[config.mk]
export PLATFORM = ihp-sg13g2
export DESIGN_NAME = alu_op_sequencer
export DESIGN_NICKNAME = d
export VERILOG_FILES = /design/src/rtl/alu_pkg.sv /design/src/rtl/alu_op_decode.sv /design/src/rtl/alu_op_sequencer.sv
export SDC_FILE = /design/constraint.sdc
export NUM_CORES = 1
export LEC_CHECK = 0
export BUFFER_PORTS_ARGS = -buffer_cell sg13g2_buf_2
export CORE_ASPECT_RATIO = 1.4
export CORE_MARGIN = 20
export CORE_UTILIZATION = 30
export CTS_CLUSTER_SIZE = 6
export DETAILED_ROUTE_END_ITERATION = 16
export PLACE_DENSITY_LB_ADDON = 0.2
export SLEW_MARGIN = 20
export SYNTH_ARGS = -nofsm -noshare
export SYNTH_HDL_FRONTEND = slang
export SYNTH_SLANG_ARGS = --single-unit
[constraint.sdc]
create_clock -name clk -period 2.1 [get_ports clk]
set_input_delay 0.525 -clock clk [delete_from_list [all_inputs] [get_ports clk]]
set_output_delay 0.525 -clock clk [all_outputs]
set_load 0.005 [all_outputs]
[src/rtl/alu_pkg.sv]
// rtl/alu_pkg.sv - ALU function codes, instruction encodings and sequencer state types
package alu_pkg;

    localparam logic [2:0] F_ADD  = 3'b000;
    localparam logic [2:0] F_SUB  = 3'b001;
    localparam logic [2:0] F_AND  = 3'b010;
    localparam logic [2:0] F_OR   = 3'b011;
    localparam logic [2:0] F_XOR  = 3'b100;
    localparam logic [2:0] F_SLT  = 3'b101;
    localparam logic [2:0] F_NONE = 3'b111;

    localparam logic [6:0] OP_R      = 7'b0110011;
    localparam logic [6:0] OP_I      = 7'b0010011;
    localparam logic [6:0] OP_LOAD   = 7'b0000011;
    localparam logic [6:0] OP_STORE  = 7'b0100011;
    localparam logic [6:0] OP_BRANCH = 7'b1100011;

    localparam logic [2:0] F3_ADD = 3'b000;
    localparam logic [2:0] F3_SLT = 3'b010;
    localparam logic [2:0] F3_XOR = 3'b100;
    localparam logic [2:0] F3_OR  = 3'b110;
    localparam logic [2:0] F3_AND = 3'b111;
    localparam logic [2:0] F3_BEQ = 3'b000;
    localparam logic [2:0] F3_BNE = 3'b001;
    localparam logic [2:0] F3_BLT = 3'b100;
    localparam logic [2:0] F3_BGE = 3'b101;

    localparam logic [6:0] F7_BASE = 7'b0000000;
    localparam logic [6:0] F7_ALT  = 7'b0100000;

    typedef enum logic [1:0] {
        ST_IDLE = 2'd0,
        ST_EXEC = 2'd1,
        ST_RESP = 2'd2
    } state_t;

    // Branch outcome is resolved purely from the ALU Zero flag
    localparam logic [1:0] BR_NONE     = 2'd0;
    localparam logic [1:0] BR_ON_ZERO  = 2'd1;
    localparam logic [1:0] BR_ON_NZERO = 2'd2;

    // Returns {valid, f}; f is F_NONE whenever valid is 0
    function automatic logic [3:0] arith_map(input logic [2:0] funct3, input logic alt);
        logic [3:0] m;
        case (funct3)
            F3_ADD:  m = {1'b1, alt ? F_SUB : F_ADD};
            F3_SLT:  m = {1'b1, F_SLT};
            F3_XOR:  m = {1'b1, F_XOR};
            F3_OR:   m = {1'b1, F_OR};
            F3_AND:  m = {1'b1, F_AND};
            default: m = {1'b0, F_NONE};
        endcase
        return m;
    endfunction

endpackage

[src/rtl/alu_op_decode.sv]
// rtl/alu_op_decode.sv - combinational instruction decode to ALU function, operand select and branch kind
module alu_op_decode
    import alu_pkg::*;
(
    input  logic [6:0] opcode,
    input  logic [2:0] funct3,
    input  logic [6:0] funct7,
    output logic [2:0] f,
    output logic       use_imm,
    output logic [1:0] br_kind,
    output logic       illegal
);

    logic [3:0] m_r;
    logic [3:0] m_i;

    always_comb begin
        m_r     = arith_map(funct3, funct7[5]);
        m_i     = arith_map(funct3, 1'b0);
        f       = F_NONE;
        use_imm = 1'b0;
        br_kind = BR_NONE;
        illegal = 1'b1;
        case (opcode)
            OP_R: begin
                if (funct7 == F7_BASE || funct7 == F7_ALT) begin
                    f       = m_r[2:0];
                    illegal = !m_r[3];
                end
            end
            OP_I: begin
                f       = m_i[2:0];
                illegal = !m_i[3];
                use_imm = 1'b1;
            end
            OP_LOAD, OP_STORE: begin
                f       = F_ADD;
                use_imm = 1'b1;
                illegal = 1'b0;
            end
            OP_BRANCH: begin
                // BLT/BGE use SLT: result 1 (Zero clear) means rs1 < rs2
                case (funct3)
                    F3_BEQ: begin f = F_SUB; br_kind = BR_ON_ZERO;  illegal = 1'b0; end
                    F3_BNE: begin f = F_SUB; br_kind = BR_ON_NZERO; illegal = 1'b0; end
                    F3_BLT: begin f = F_SLT; br_kind = BR_ON_NZERO; illegal = 1'b0; end
                    F3_BGE: begin f = F_SLT; br_kind = BR_ON_ZERO;  illegal = 1'b0; end
                    default: ;
                endcase
            end
            default: ;
        endcase
    end

endmodule

[src/rtl/alu_op_sequencer.sv]
// rtl/alu_op_sequencer.sv - request/response sequencer driving a combinational 3-bit-function ALU
module alu_op_sequencer
    import alu_pkg::*;
#(
    parameter int CNT_W = 16
) (
    input  logic             clk,
    input  logic             rst_n,
    input  logic             req_valid,
    output logic             req_ready,
    input  logic [31:0]      req_instr,
    input  logic [31:0]      req_rs1,
    input  logic [31:0]      req_rs2,
    input  logic [31:0]      req_imm,
    output logic [31:0]      alu_a,
    output logic [31:0]      alu_b,
    output logic [2:0]       alu_f,
    input  logic [31:0]      alu_result,
    input  logic             alu_zero,
    output logic             rsp_valid,
    input  logic             rsp_ready,
    output logic [31:0]      rsp_data,
    output logic             rsp_taken,
    output logic             rsp_illegal,
    output logic [CNT_W-1:0] op_count,
    output logic [CNT_W-1:0] illegal_count
);

    localparam logic [CNT_W-1:0] CNT_ONE = {{(CNT_W-1){1'b0}}, 1'b1};

    state_t     state_q;
    state_t     state_d;
    logic       load;
    logic       capture;
    logic [2:0] dec_f;
    logic       dec_use_imm;
    logic [1:0] dec_br;
    logic       dec_illegal;
    logic [1:0] br_q;
    logic       illegal_q;
    logic       taken_d;
    logic       unused_instr_bits;

    assign unused_instr_bits = ^{req_instr[24:15], req_instr[11:7]};

    alu_op_decode u_decode (
        .opcode  (req_instr[6:0]),
        .funct3  (req_instr[14:12]),
        .funct7  (req_instr[31:25]),
        .f       (dec_f),
        .use_imm (dec_use_imm),
        .br_kind (dec_br),
        .illegal (dec_illegal)
    );

    always_ff @(posedge clk or negedge rst_n) begin
        if (!rst_n) begin
            state_q <= ST_IDLE;
        end else begin
            state_q <= state_d;
        end
    end

    always_comb begin
        state_d   = state_q;
        req_ready = 1'b0;
        rsp_valid = 1'b0;
        load      = 1'b0;
        capture   = 1'b0;
        case (state_q)
            ST_IDLE: begin
                req_ready = 1'b1;
                if (req_valid) begin
                    load    = 1'b1;
                    state_d = ST_EXEC;
                end
            end
            ST_EXEC: begin
                capture = 1'b1;
                state_d = ST_RESP;
            end
            ST_RESP: begin
                rsp_valid = 1'b1;
                if (rsp_ready) begin
                    // Retiring a response frees the slot for a request in the same cycle
                    req_ready = 1'b1;
                    if (req_valid) begin
                        load    = 1'b1;
                        state_d = ST_EXEC;
                    end else begin
                        state_d = ST_IDLE;
                    end
                end
            end
            default: state_d = ST_IDLE;
        endcase
    end

    always_comb begin
        taken_d = 1'b0;
        if (!illegal_q) begin
            if (br_q == BR_ON_ZERO) begin
                taken_d = alu_zero;
            end else if (br_q == BR_ON_NZERO) begin
                taken_d = !alu_zero;
            end
        end
    end

    always_ff @(posedge clk or negedge rst_n) begin
        if (!rst_n) begin
            alu_a         <= '0;
            alu_b         <= '0;
            alu_f         <= F_NONE;
            br_q          <= BR_NONE;
            illegal_q     <= 1'b0;
            rsp_data      <= '0;
            rsp_taken     <= 1'b0;
            rsp_illegal   <= 1'b0;
            op_count      <= '0;
            illegal_count <= '0;
        end else begin
            if (load) begin
                alu_a     <= req_rs1;
                alu_b     <= dec_use_imm ? req_imm : req_rs2;
                alu_f     <= dec_f;
                br_q      <= dec_br;
                illegal_q <= dec_illegal;
            end
            if (capture) begin
                rsp_data    <= illegal_q ? 32'd0 : alu_result;
                rsp_taken   <= taken_d;
                rsp_illegal <= illegal_q;
            end
            if (rsp_valid && rsp_ready) begin
                op_count <= op_count + CNT_ONE;
                if (rsp_illegal) begin
                    illegal_count <= illegal_count + CNT_ONE;
                end
            end
        end
    end

endmodule

=== After elaboration in Yosys (flattened, before gate mapping) ===
Cells that the tools add are included.

* Magnitude comparators: 0
* Bitwise operators: 0
* Multiply operators: 0
* Shifts and indexed selects: 0
* Reductions and logical operators: 17
* Muxes and demuxes: 28
* Add/subtract/negate cells: 2
* Div/mod/pow operators: 0
* Eq/ne operators: 18

{| class="wikitable"
|+ Operators by type and width
! operator !! number
|-
| $mux 32 || 2
|-
| $pmux 4 s5 || 2
|-
| $add 16x1->16 const B || 2
|-
| $eq 7x6->1 const B || 3
|-
| $mux 1 || 13
|-
| $eq 3x3->1 const B || 4
|-
| $pmux 3 s4 || 1
|-
| $reduce_or 2->1 || 5
|-
| $eq 7x2->1 const B || 1
|-
| $eq 7x5->1 const B || 1
|-
| $eq 7x7->1 const B || 1
|-
| $logic_not 7->1 || 1
|-
| $mux 2 || 3
|-
| $pmux 2 s3 || 1
|-
| $pmux 3 s2 || 1
|-
| $eq 2x1->1 const B || 2
|-
| $eq 2x2->1 const B || 2
|-
| $ne 2x2->1 const B || 2
|-
| $pmux 1 s2 || 2
|-
| $pmux 1 s4 || 1
|-
| $pmux 2 s2 || 1
|-
| $reduce_and 2->1 || 2
|-
| $reduce_or 4->1 || 1
|-
| $eq 3x1->1 const B || 1
|-
| other kinds (8) || 10
|}

* Flip-flop bits (word level): 138
* Bits in read-only memories: 0
* Logic and storage cells: 76
* Memories kept: 0
* Output and inout bits: 135
* Memory bits (writable): 0
* Input bits: 165
* Latch bits: 0

=== Longest topological paths before layout ===
Gate-level depths: netlist of run 1.

* Depth in word-level cells: 5
* Mapped depth: 8
* Depth with buffers taken out: 5

=== Modules after synthesis ===
Synthesis of run 1 repeated with hierarchy kept, for this count alone.

* Cell total of the unflattened synthesis: 568
* Area total of the unflattened synthesis: 11,031.5 sq um

{| class="wikitable"
|+ By module, submodules not included
! module !! cells an instance !! area each (sq um) !! instances
|-
| alu_op_sequencer || 533 || 10,677.7 || 1
|-
| alu_op_decode || 35 || 353.8 || 1
|}

=== Worst setup path after synthesis of run 1 ===
No wires, ideal clock.

* Path kind: input to register
* Start point: input rsp_ready
* End point: register illegal_count[14]
* Data arrival time: 1.231 ns
* Path buffers: 2
* Path slack: 0.747 ns
* Cell stages on the path: 6
* Path through: buf_8 nand3_1 nor4_2 buf_8 nand4_1 xnor2_1

* Longest elaborated chain between the ends: 2

{| class="wikitable"
|+ RTL lines
! element !! line !! source
|-
| start: declaration || alu_op_sequencer.sv:21 || <nowiki>input logic rsp_ready,</nowiki>
|-
| $logic_and 1x1->1 || alu_op_sequencer.sv:135 || <nowiki>if (rsp_valid && rsp_ready) begin</nowiki>
|-
| $reduce_and 2->1 (no source line) || - ||
|-
| end signal: assignment || alu_op_sequencer.sv:138 || <nowiki>illegal_count <= illegal_count + CNT_ONE;</nowiki>
|-
| end: declaration || alu_op_sequencer.sv:26 || <nowiki>output logic [CNT_W-1:0] illegal_count</nowiki>
|}

No other way between the ends.
A chain may end at the register's enable or synchronous reset.

=== Worst setup path in the final report of run 1 ===
* Start point: register state_q[0]
* End point: output rsp_valid

* Longest elaborated chain between the ends: 2

{| class="wikitable"
|+ RTL lines
! element !! line !! source
|-
| start: declaration || alu_op_sequencer.sv:31 || <nowiki>state_t state_q;</nowiki>
|-
| start signal: assignment || alu_op_sequencer.sv:60 || <nowiki>state_q <= state_d;</nowiki>
|-
| $eq 2x2->1 || alu_op_sequencer.sv:70 || <nowiki>case (state_q)</nowiki>
|-
| $mux 1 || alu_op_sequencer.sv:70 ||
|-
| end: declaration || alu_op_sequencer.sv:20 || <nowiki>output logic rsp_valid,</nowiki>
|}

No other way between the ends.

==> results of run 1 <==
## metrics by stage
stage / util / setup WS [ns] / instances / power, mW / hold slack (ns)
detailed placement: 0.3836 / 0.2309 / 903 / 5.215 / 0.2721
floorplan: - / 0.7467 / 580 / 4.605 / 0.2625
global route: 0.4268 / 0.5044 / 962 / 8.720 / 0.2893
finish: 0.4268 / 0.6166 / 962 / 8.391 / 0.2754
global placement: 0.3836 / 0.2706 / 903 / 5.209 / 0.2701
CTS: 0.4268 / 0.5641 / 962 / 8.479 / 0.2786
## critical path, stage by stage (launching register included)
cell	delay, ns
sg13g2_dfrbpq_1	0.20
sg13g2_nand2b_2	0.18
sg13g2_inv_1	0.11
sg13g2_buf_2	0.10
## per-layer routing
metal / part of all wire / vias up / global-route usage
Metal5: 0 / - / 0
Metal1: - / 2820 / -
Metal4: 0.0085 / 0 / 0
Metal2: 0.49 / 2298 / 0.1627
Metal3: 0.50 / 27 / 0.1300
## area by class of cell
cell class | instances | area [µm²]
repair buffers | 362 | 3164
flip-flops and latches | 138 | 6760
multi-input cells | 361 | 3685
clock inverters | 10 | 54.43
fillers | 2223 | 20680
inverters | 42 | 230.4
clock buffers | 49 | 1504
## registers in the layout, indices dropped and copies added, names as in the netlist
| signal | flops |
|---|---|
| alu_a | 32 |
| alu_b | 32 |
| rsp_data | 32 |
| illegal_count | 16 |
| op_count | 16 |
| alu_f | 3 |
| br_q | 2 |
| state_q | 2 |
| illegal_q | 1 |
| rsp_illegal | 1 |
| rsp_taken | 1 |
## cell usage after synthesis (all sizes together)
master,count
and2,6
buf,39
dfrbpq,138
nor3,4
a21o,2
and4,4
or2,1
xnor2,28
nand3,18
a22oi,34
nand2,117
nand2b,4
nand4,9
or4,2
nor2,9
inv,42
mux2,32
xor2,6
a21oi,32
and3,2
o21ai,41
nand3b,3
nor4,3
nor2b,3
a221oi,1
## kinds of logic (layout without fill, tap and decap cells)
logic type      Yosys count  count (layout)  share of synthesized area
compound gates          110             110                    0.09688
mux                      32              32                    0.05252
flops                   138             138                     0.6115
simple gates            185             185                     0.1392
buf+inv                  81             463                    0.05531
xor+xnor                 34              34                    0.04464
## worst max path at each step
stage / from / endpoint / slack, ns / depth (start not counted)
after floorplan: rsp_ready / illegal_count[14] / 0.75 / 6
after CTS: state_q[0] / rsp_valid / 0.56 / 3
after detailed placement: rsp_ready / alu_a[4] / 0.23 / 7
after global routing: state_q[0] / rsp_valid / 0.50 / 3
final: state_q[0] / rsp_valid / 0.62 / 3
after global placement: rsp_ready / alu_a[11] / 0.27 / 7
## power by group through the flow
stage,registers [mW],clock network [mW],logic [mW]
after detailed placement,4.26,0,0.955
after CTS,4.24,3.29,0.954
after global routing,4.27,3.41,1.04
after floorplan,4.24,0,0.370
final,4.23,3.23,0.930
after global placement,4.26,0,0.947
==> impl_results.md, run 1 <==
- Number of max-fanout violations in the final report: 1
- Seq pwr share: 0.504
- Reported leakage power: approximately 1400 nW
- Startpoint of the worst register-to-register path: state_q[0]
- Pin count of the biggest net entering global routing: 17
- Final antenna diode count: 0
- Starting Density: 0.3065
- Highest-count cells in the layout ignoring fill and taps: 287 x sg13g2_buf_2, 138 x sg13g2_dfrbpq_1, 117 x sg13g2_nand2_1
- Die Outline Area: 0.05403 mm²
- H-tree depth: 5
- Later-pin clock latency in the skew report: between 0.3 and 0.4 ns
- Endpoint required time on the critical path: between 1.5 and 2 ns
- Cts hold-fix bufs: 0
- Synth area leaders: sg13g2_dfrbpq_1 61%, sg13g2_nand2_1 7.7%, sg13g2_mux2_1 5.3%
- Net total in the final layout: roughly 1100
- FF+latch count, synth: around 140
- Metal2 layer wirelength in the final routing: between 10 and 15 mm
- Power per cell area: around 540 mW/mm²
- Max cap viols: 0
- Initial antenna violation count: 0
- Number of cells upsized or downsized after cts: 0
- Vias per cell: 5.348
- Warnings from Yosys: 1
- Part of the Yosys area used for sequential elements: 0.6115
- Part of the total power dissipated in the clock network: 0.385
- Number of slew-limit violations in the final report: 0
- Final period demand of the worst path: about 1.5 ns
- Post-detailed-route DRC marker count: 0
- FF-to-FF path depth: 6
- Summed instance area of the synthesized netlist: ~0.011 mm²
- Global route overflow: 0
- Run status: finished with violations
- Post-DP HPWL: 24.03 mm
- Number of cell rows: 59
- Commonest non-fill, non-tap cell in the layout: sg13g2_buf_2
- Post-synthesis to final-layout area growth: 39.27%
- TritonCTS Buffers: 49
- Worst clock skew on the final layout: between 0.005 and 0.006 ns
- Number of top-level pins: 300
- Final setup vio count: 0
- Count of antenna-violating nets left after detailed routing: 0
- Setup repair after global routing missed its margin: no
- Tapcell count: 0
- Avg Inst Size Synth: 19.06 µm²
- Gate count of the mapped netlist: 580
- Leading area contributor after synthesis: sg13g2_dfrbpq_1
- Maximum operating frequency: 674.1 MHz
- Worst hold endpoint: op_count[15]
- Net Count, Synth: ~750
- Violated checks: max-fanout violations
- Setup TNS: 0 ns
- First-pass DRT Iterations: 4
- Metal4 Wirelength: 249 µm
- Design area: between 0.015 and 0.02 mm²
- PortBufs: about 280
- Comb power frac: 0.111
- Fin. Hold Viols: 0
- Die Span X: slightly above 200 µm
- Buffers from clock root to sink, at most: 3
- Switching Share: 0.1851
- Capturing element type of the critical path: output pin
- Start point of the worst min-delay path: op_count[15]
- Critical register-to-register path endpoint: alu_a[11]
- Category of the most critical setup path: flip-flop to output pin
- Drt wl/cell: slightly above 30 µm
- Top-area cell type share of the netlist area: 0.6115
- Crit share post-route: 0.7064
- Transition time of the tightest slew-check pin: 0.3481 ns
- Max FO, Critical Path: 6
- Number of sinks on the clock net: about 140
- Slack of the worst reg-to-reg path: a little under 0.8 ns
- Dpl cell area: 0.01384 mm²
- Vertical die dimension: approximately 270 µm
- Layout cell share with drive strength beyond 1: 0.3534
- First-pass GRT wire length: 43.06 mm
- Routability congestion estimate from global placement: ~0.62
- Metal3 wire length: 14.75 mm
- Pint: slightly below 7 mW
- Startpoint class of the critical path: flip-flop
- Worst rel slew slack: 0.8612
- Max IR drop VDD: ~5.7 mV
- Clock root buffer: sg13g2_buf_8
- Placeable Area: around 0.036 mm²
- Vias: 5145
- Vias in the first global route: around 5700
- Post-CTS setup buffer count: 0
- Total global routing track utilization: 0.07247
- Net switching component of the power: ~1.6 mW
- Worst hold path class: flip-flop to flip-flop
- Detailed Route Iter0 Violations: 190
- Crit path arrival time: ~0.96 ns
- Count of cell types in the netlist: 31
- Clock transition at the registers of the reported paths: 0.03 ns
- Total Routed Length: approximately 30 mm
- Cell depth of the worst min-delay path: 1
- CTS tree: done
(Power assumes the default switching activity.)
==> inputs of run 2 (changes only) <==
- ABC_AREA: not set -> 1
- clock period: 2.1 -> 1.4 ns (I/O delays scaled with it)
==> run 2 against run 1 <==
The run still ends with max-fanout violations unresolved. Via count shrank 0.41%. Cell area increased by 2.5%. Critical path depth grew 6. Core utilization increased by 2.4 points. Combinational power increased by 69%. Cell count up 5.0%. Worst hold slack got worse by 0.13 ns. Flip-flop and latch count is the same. Clock power rose by 50%. Synthesized cell count grew 1.6%. Wire length fell by 3.4%. Power is 52% higher. Critical endpoint is now op_count[15].
==> impl_results.md, run 2 <==
- Starting Density: 0.3075
- Layout cell share with drive strength beyond 1: 0.3792
- Setup repair after global routing missed its margin: yes
- Worst rel slew slack: 0.8820
- Reported leakage power: ~1300 nW
- Worst clock skew on the final layout: ~0.006 ns
- Post-detailed-route DRC marker count: 0
- Dominant synthesized flop cell: sg13g2_dfrbpq_1
- Number of max-fanout violations in the final report: 1
- Category of the most critical setup path: flip-flop to flip-flop
- Max IR drop VDD: around 20 mV
- Vertical die dimension: around 260 µm
- Pin count of the biggest net entering global routing: 17
- Vias: slightly above 5000
- Number of cells in the design after placement: 948
- Number of sinks on the clock net: ~140
- CTS tree: done
- Commonest non-fill, non-tap cell in the layout: sg13g2_buf_2
- Crit path arrival time: 1.56 ns
- Biggest regs: alu_a (32), alu_b (32), rsp_data (32)
- FF+latch count, synth: about 140
- Buffers from clock root to sink, at most: 3
- Total Routed Length: 28.36 mm
- Net Count, Synth: 754
- Leading area contributor after synthesis: sg13g2_dfrbpq_1
- Metal3 wire length: between 15 and 20 mm
- Design area: approximately 0.016 mm²
- Highest-count cells in the layout ignoring fill and taps: 303 x sg13g2_buf_2, 136 x sg13g2_dfrbpq_1, 109 x sg13g2_inv_1
- First-pass GRT wire length: roughly 41 mm
- Number of slew-limit violations in the final report: 0
- Later-pin clock latency in the skew report: around 0.37 ns
- Detailed Route Iter0 Violations: roughly 150
- PortBufs: around 280
- Run status: finished with violations
- Smallest hold slack: 0.1480 ns
- Die Span X: about 200 µm
- Vias in the first global route: ~5600
- Violated checks: max-fanout violations
- Gate count of the mapped netlist: between 500 and 600
- Metal2 layer wirelength in the final routing: 13.14 mm
- Vias per cell: between 5 and 6
- Multi-input gate area: roughly 0.0033 mm²
- Initial antenna violation count: 0
- Cts hold-fix bufs: 0
- Clock root buffer: sg13g2_buf_8
- Most frequent cell after synthesis: sg13g2_dfrbpq_1
- Part of the Yosys area used for sequential elements: 0.6273
- Metal4 Wirelength: 111 µm
- Die Outline Area: around 0.053 mm²
- Startpoint class of the critical path: flip-flop
- Clock transition at the registers of the reported paths: around 0.03 ns
- Total Power: approximately 13 mW
- Drt wl/cell: roughly 28 µm
- Capturing element type of the critical path: flip-flop
- Power per cell area: between 800 and 900 mW/mm²
- First-pass DRT Iterations: 4
- Routability congestion estimate from global placement: 0.6366
- Final setup vio count: 0
- Number of cell rows: 58
- Post-DP HPWL: between 20 and 25 mm
- Dpl cell area: between 0.01 and 0.015 mm²
- Synth area leaders: sg13g2_dfrbpq_1 63%, sg13g2_nand2_1 5.9%, sg13g2_mux2_1 5.6%
- Count of cell types in the netlist: 23
- Top-area cell type share of the netlist area: 0.6273
- Transition time of the tightest slew-check pin: around 0.30 ns
- H-tree depth: 5
- Final period demand of the worst path: around 1.3 ns
- Tapcell count: 0
- Count of antenna-violating nets left after detailed routing: 0
- Filler cell count in the final layout: roughly 2100
- Warnings from Yosys: 1
- Global route overflow: 0
- Worst hold path class: input port to flip-flop
- Post-synthesis to final-layout area growth: 46.51%
- Placeable Area: about 0.035 mm²
- Crit share post-route: 0.9406
- Endpoint required time on the critical path: approximately 1.7 ns
- Max cap viols: 0
- Fin. Hold Viols: 0
- Number of top-level pins: 300
- Summed instance area of the synthesized netlist: 0.01078 mm²
- Most used standard cells in the synthesized netlist: 138 x sg13g2_dfrbpq_1, 100 x sg13g2_inv_1, 88 x sg13g2_nand2_1
- Combined flip-flop and latch cell area: 0.006764 mm²
- Number of standard cells in the final layout excluding fillers: slightly above 1000
- TritonCTS Buffers: slightly below 50
- Avg Inst Size Synth: between 15 and 20 µm²
- Net total in the final layout: 1167
- Maximum operating frequency: between 700 and 800 MHz
- Total global routing track utilization: 0.07049
- Final antenna diode count: 0
- Max FO, Critical Path: 4
[run 2: cell types whose count changed after synthesis, sizes merged, moves of 10 or more]
cell	before	now
a21oi	32	44
buf	39	24
inv	42	101
nand2	117	89
nor2	9	19
xnor2	28	15
[run 2: worst max-delay path, cell delays in order, from the launching register on]
cell and delay, ns:
sg13g2_dfrbpq_2 0.19, sg13g2_inv_4 0.03, sg13g2_nand2_2 0.05, sg13g2_nor2_2 0.09
sg13g2_nand4_1 0.18, sg13g2_nor3_2 0.12, sg13g2_nand3_1 0.12, sg13g2_nor3_2 0.19
sg13g2_nand3_1 0.12, sg13g2_xnor2_1 0.11
[run 2: layer usage]
metal,part of all wire,vias up,global-route usage
Metal1,-,2867,-
Metal2,0.46,2227,0.1475
Metal3,0.53,30,0.1348
Metal4,0.0039,0,0
Metal5,0,-,0
[run 2: final cells by class]
type | count | area share
sequential | 138 | 0.4284
timing repair buffer | 386 | 0.2274
multi-input combinational | 326 | 0.2096
clock buffer | 49 | 0.09525
inverter | 101 | 0.03596
clock inverter | 10 | 0.003447
[run 2: final timing paths]
| check | cells past startpoint | start | end | slack (ns) |
|---|---|---|---|---|
| setup reg to reg | 9 | state_q[0] | op_count[15] | 0.08 |
| min in group asynchronous | 1 | rst_n | illegal_count[4] | 0.32 |
| hold reg to reg | 1 | illegal_count[15] | illegal_count[15] | 0.27 |
| hold / removal | 3 | alu_result[2] | rsp_data[2] | 0.15 |
| setup / recovery | 9 | state_q[0] | op_count[15] | 0.08 |
| max in group asynchronous | 3 | rst_n | alu_a[22] | 0.66 |
[run 2: power by group]
group,switching (mW),internal [mW]
combinational,0.724,0.845
sequential,0.212,6.12
clock,1.44,3.40
total,2.37,10.4
[run 2: timing repair]
item                                    4_1_cts  5_1_grt
resized for setup                             0        5
endpoints found under the setup margin        0       14
setup buffers                                 0        3
[run 2: stage by stage]
step	utilization	setup WS, ns	setup TNS [ns]
6_report	0.4506	0.08312	0
5_1_grt	0.4506	-0.02489	-0.05015
4_1_cts	0.4496	0.08918	0
3_5_place_dp	0.4051	-0.09608	-2.265
3_3_place_gp	0.4051	-0.09856	-2.654
2_1_floorplan	-	-0.1145	-0.3094
[run 2: kinds of logic (layout without fill, tap and decap cells)]
family,Yosys count,in the layout,share of synthesized area
compound gates,122,122,0.1083
xor+xnor,23,23,0.03098
buf+inv,125,546,0.06768
flops,138,138,0.6273
mux,33,33,0.05556
simple gates,148,148,0.1101
==> inputs of run 3 (changes only) <==
- GPL_ROUTABILITY_DRIVEN: not set -> 0
- PLACE_DENSITY_LB_ADDON: 0.2 -> not set
==> run 3 against run 2 <==
The run still ends with max-fanout violations unresolved. Clock power hardly changed. Sequential power hardly changed. Critical path depth stayed put. Wire length is 1.8% lower. Cell area hardly changed. Clock skew is 0.0019 ns higher. Count of clock-buffer cells in the layout stayed put. Maximum frequency is 0.68% lower. Flip-flop and latch count stayed put. Critical path type unchanged.
==> impl_results.md, run 3 (synthesized netlist as in run 2, its figures left out) <==
- Worst hold endpoint: rsp_data[5]
- Total global routing track utilization: 0.06927
- Filler cell count in the final layout: about 2100
- Number of sinks on the clock net: 138
- Drt wl/cell: about 27 µm
- PortBufs: about 280
- Startpoint of the worst register-to-register path: state_q[0]
- Tapcell count: 0
- Detailed Route Iter0 Violations: approximately 170
- Power per cell area: roughly 810 mW/mm²
- Post-detailed-route DRC marker count: 0
- Clock transition at the registers of the reported paths: around 0.020 ns
- Layout cell share with drive strength beyond 1: 0.3786
- CTS tree: done
- Vias in the first global route: between 5000 and 6000
- Final period demand of the worst path: around 1.3 ns
- Clock root buffer: sg13g2_buf_8
- Vias: between 5000 and 6000
- Highest-count cells in the layout ignoring fill and taps: 303 x sg13g2_buf_2, 136 x sg13g2_dfrbpq_1, 108 x sg13g2_inv_1
- First-pass GRT wire length: 40.65 mm
- Post-synthesis to final-layout area growth: 46.63%
- Initial antenna violation count: 0
- Max FO, Critical Path: 5
- Pin count of the biggest net entering global routing: 17
- H-tree depth: 5
- Cell depth of the worst min-delay path: 3
- Crit share post-route: 0.9470
- Biggest regs: alu_a (32), alu_b (32), rsp_data (32)
- Start point of the worst min-delay path: alu_result[5]
- Transition time of the tightest slew-check pin: 0.2624 ns
- Total Power: roughly 13 mW
- Maximum operating frequency: ~750 MHz
- Number of cells in the design after placement: 950
- Startpoint class of the critical path: flip-flop
- TritonCTS Buffers: slightly below 50
- Setup repair after global routing missed its margin: yes
- Cts hold-fix bufs: 0
- Endpoint required time on the critical path: approximately 1.6 ns
- Violated checks: max-fanout violations
- Crit path arrival time: 1.57 ns
- Net total in the final layout: between 1000 and 1500
- First-pass DRT Iterations: 4
- Buffers from clock root to sink, at most: 3
- Starting Density: 0.3075
- Category of the most critical setup path: flip-flop to flip-flop
- Reported leakage power: around 1300 nW
- Number of slew-limit violations in the final report: 0
- Max cap viols: 0
- Commonest non-fill, non-tap cell in the layout: sg13g2_buf_2
- Fin. Hold Viols: 0
- Worst rel slew slack: 0.8954
- Vertical die dimension: 264.3 µm
- Capturing element type of the critical path: flip-flop
- Die Span X: about 200 µm
- Count of antenna-violating nets left after detailed routing: 0
- Placeable Area: roughly 0.035 mm²
- Critical register-to-register path endpoint: op_count[15]
- Number of cell rows: 58
- Final antenna diode count: 0
- Worst clock skew on the final layout: between 0.007 and 0.008 ns
- Die Outline Area: 0.05290 mm²
- Number of top-level pins: 300
- Max IR drop VDD: between 7 and 8 mV
- Final setup vio count: 0
- Number of standard cells in the final layout excluding fillers: slightly above 1000
- Vias per cell: approximately 5.1
- Worst hold path class: input port to flip-flop
- Run status: finished with violations
- Total Routed Length: roughly 28 mm
- Number of max-fanout violations in the final report: 1
- FF-to-FF path depth: 9
- Post-DP HPWL: 22.51 mm
- Global route overflow: 0
- Later-pin clock latency in the skew report: ~0.37 ns
- Slack of the worst reg-to-reg path: approximately 0.074 ns
## run 3: worst max-delay path by stage
stage                  from      endpoint  slack [ns]  depth (start not counted)
3_5_place_dp   req_instr[2]     alu_b[13]       -0.12                         12
6_report         state_q[0]  op_count[15]        0.07                          9
2_1_floorplan     rsp_ready  op_count[15]       -0.11                          8
5_1_grt          state_q[0]  op_count[15]       -0.05                          9
3_3_place_gp   req_instr[2]      alu_b[6]       -0.10                         12
4_1_cts         op_count[0]  op_count[15]        0.03                          8
## run 3: what timing repair did
| action | 4_1_cts | 5_1_grt |
|---|---|---|
| resized for setup | 0 | 8 |
| setup buffers | 0 | 8 |
| endpoints found under the setup margin | 0 | 10 |
## run 3: layout make-up
cell class	instances	area, µm²	area share
inverter	101	569.7	0.03605
multi-input combinational	326	3328	0.2106
timing repair buffer	393	3583	0.2268
clock buffer	49	1504	0.09518
sequential	138	6764	0.4280
clock inverter	10	54.43	0.003444
## run 3: through the flow
step	setup slack (ns)	area [µm²]	setup TNS, ns	hold slack [ns]	utilization
4_1_cts	0.03244	15710	0	0.1234	0.4484
3_3_place_gp	-0.1038	14160	-2.796	0.2659	0.4040
3_5_place_dp	-0.1208	14160	-3.362	0.2685	0.4040
6_report	0.07413	15800	0	0.1456	0.4510
5_1_grt	-0.05049	15800	-0.09010	0.1073	0.4510
2_1_floorplan	-0.1145	10800	-0.3094	0.2635	-
## run 3: where the power goes
group          internal, mW  switching (mW)
logic                 0.844           0.717
clock network          3.40            1.43
registers              6.12           0.221
## run 3: per-layer routing
metal | vias up | global-route usage | routed length, µm
Metal5 | - | 0 | 0
Metal2 | 2306 | 0.1616 | 14370
Metal4 | 0 | 0.001168 | 349
Metal1 | 2879 | - | -
Metal3 | 49 | 0.1184 | 13130
## run 3: worst max-delay path, cell delays in order (launching register included)
cell and delay, ns:
sg13g2_dfrbpq_2 0.20, sg13g2_inv_4 0.03, sg13g2_nand2_2 0.05, sg13g2_nor2_2 0.08, sg13g2_nand4_1 0.15, sg13g2_nor3_2 0.12
sg13g2_nand3_1 0.14, sg13g2_nor3_2 0.20, sg13g2_nand3_1 0.13, sg13g2_xnor2_1 0.11
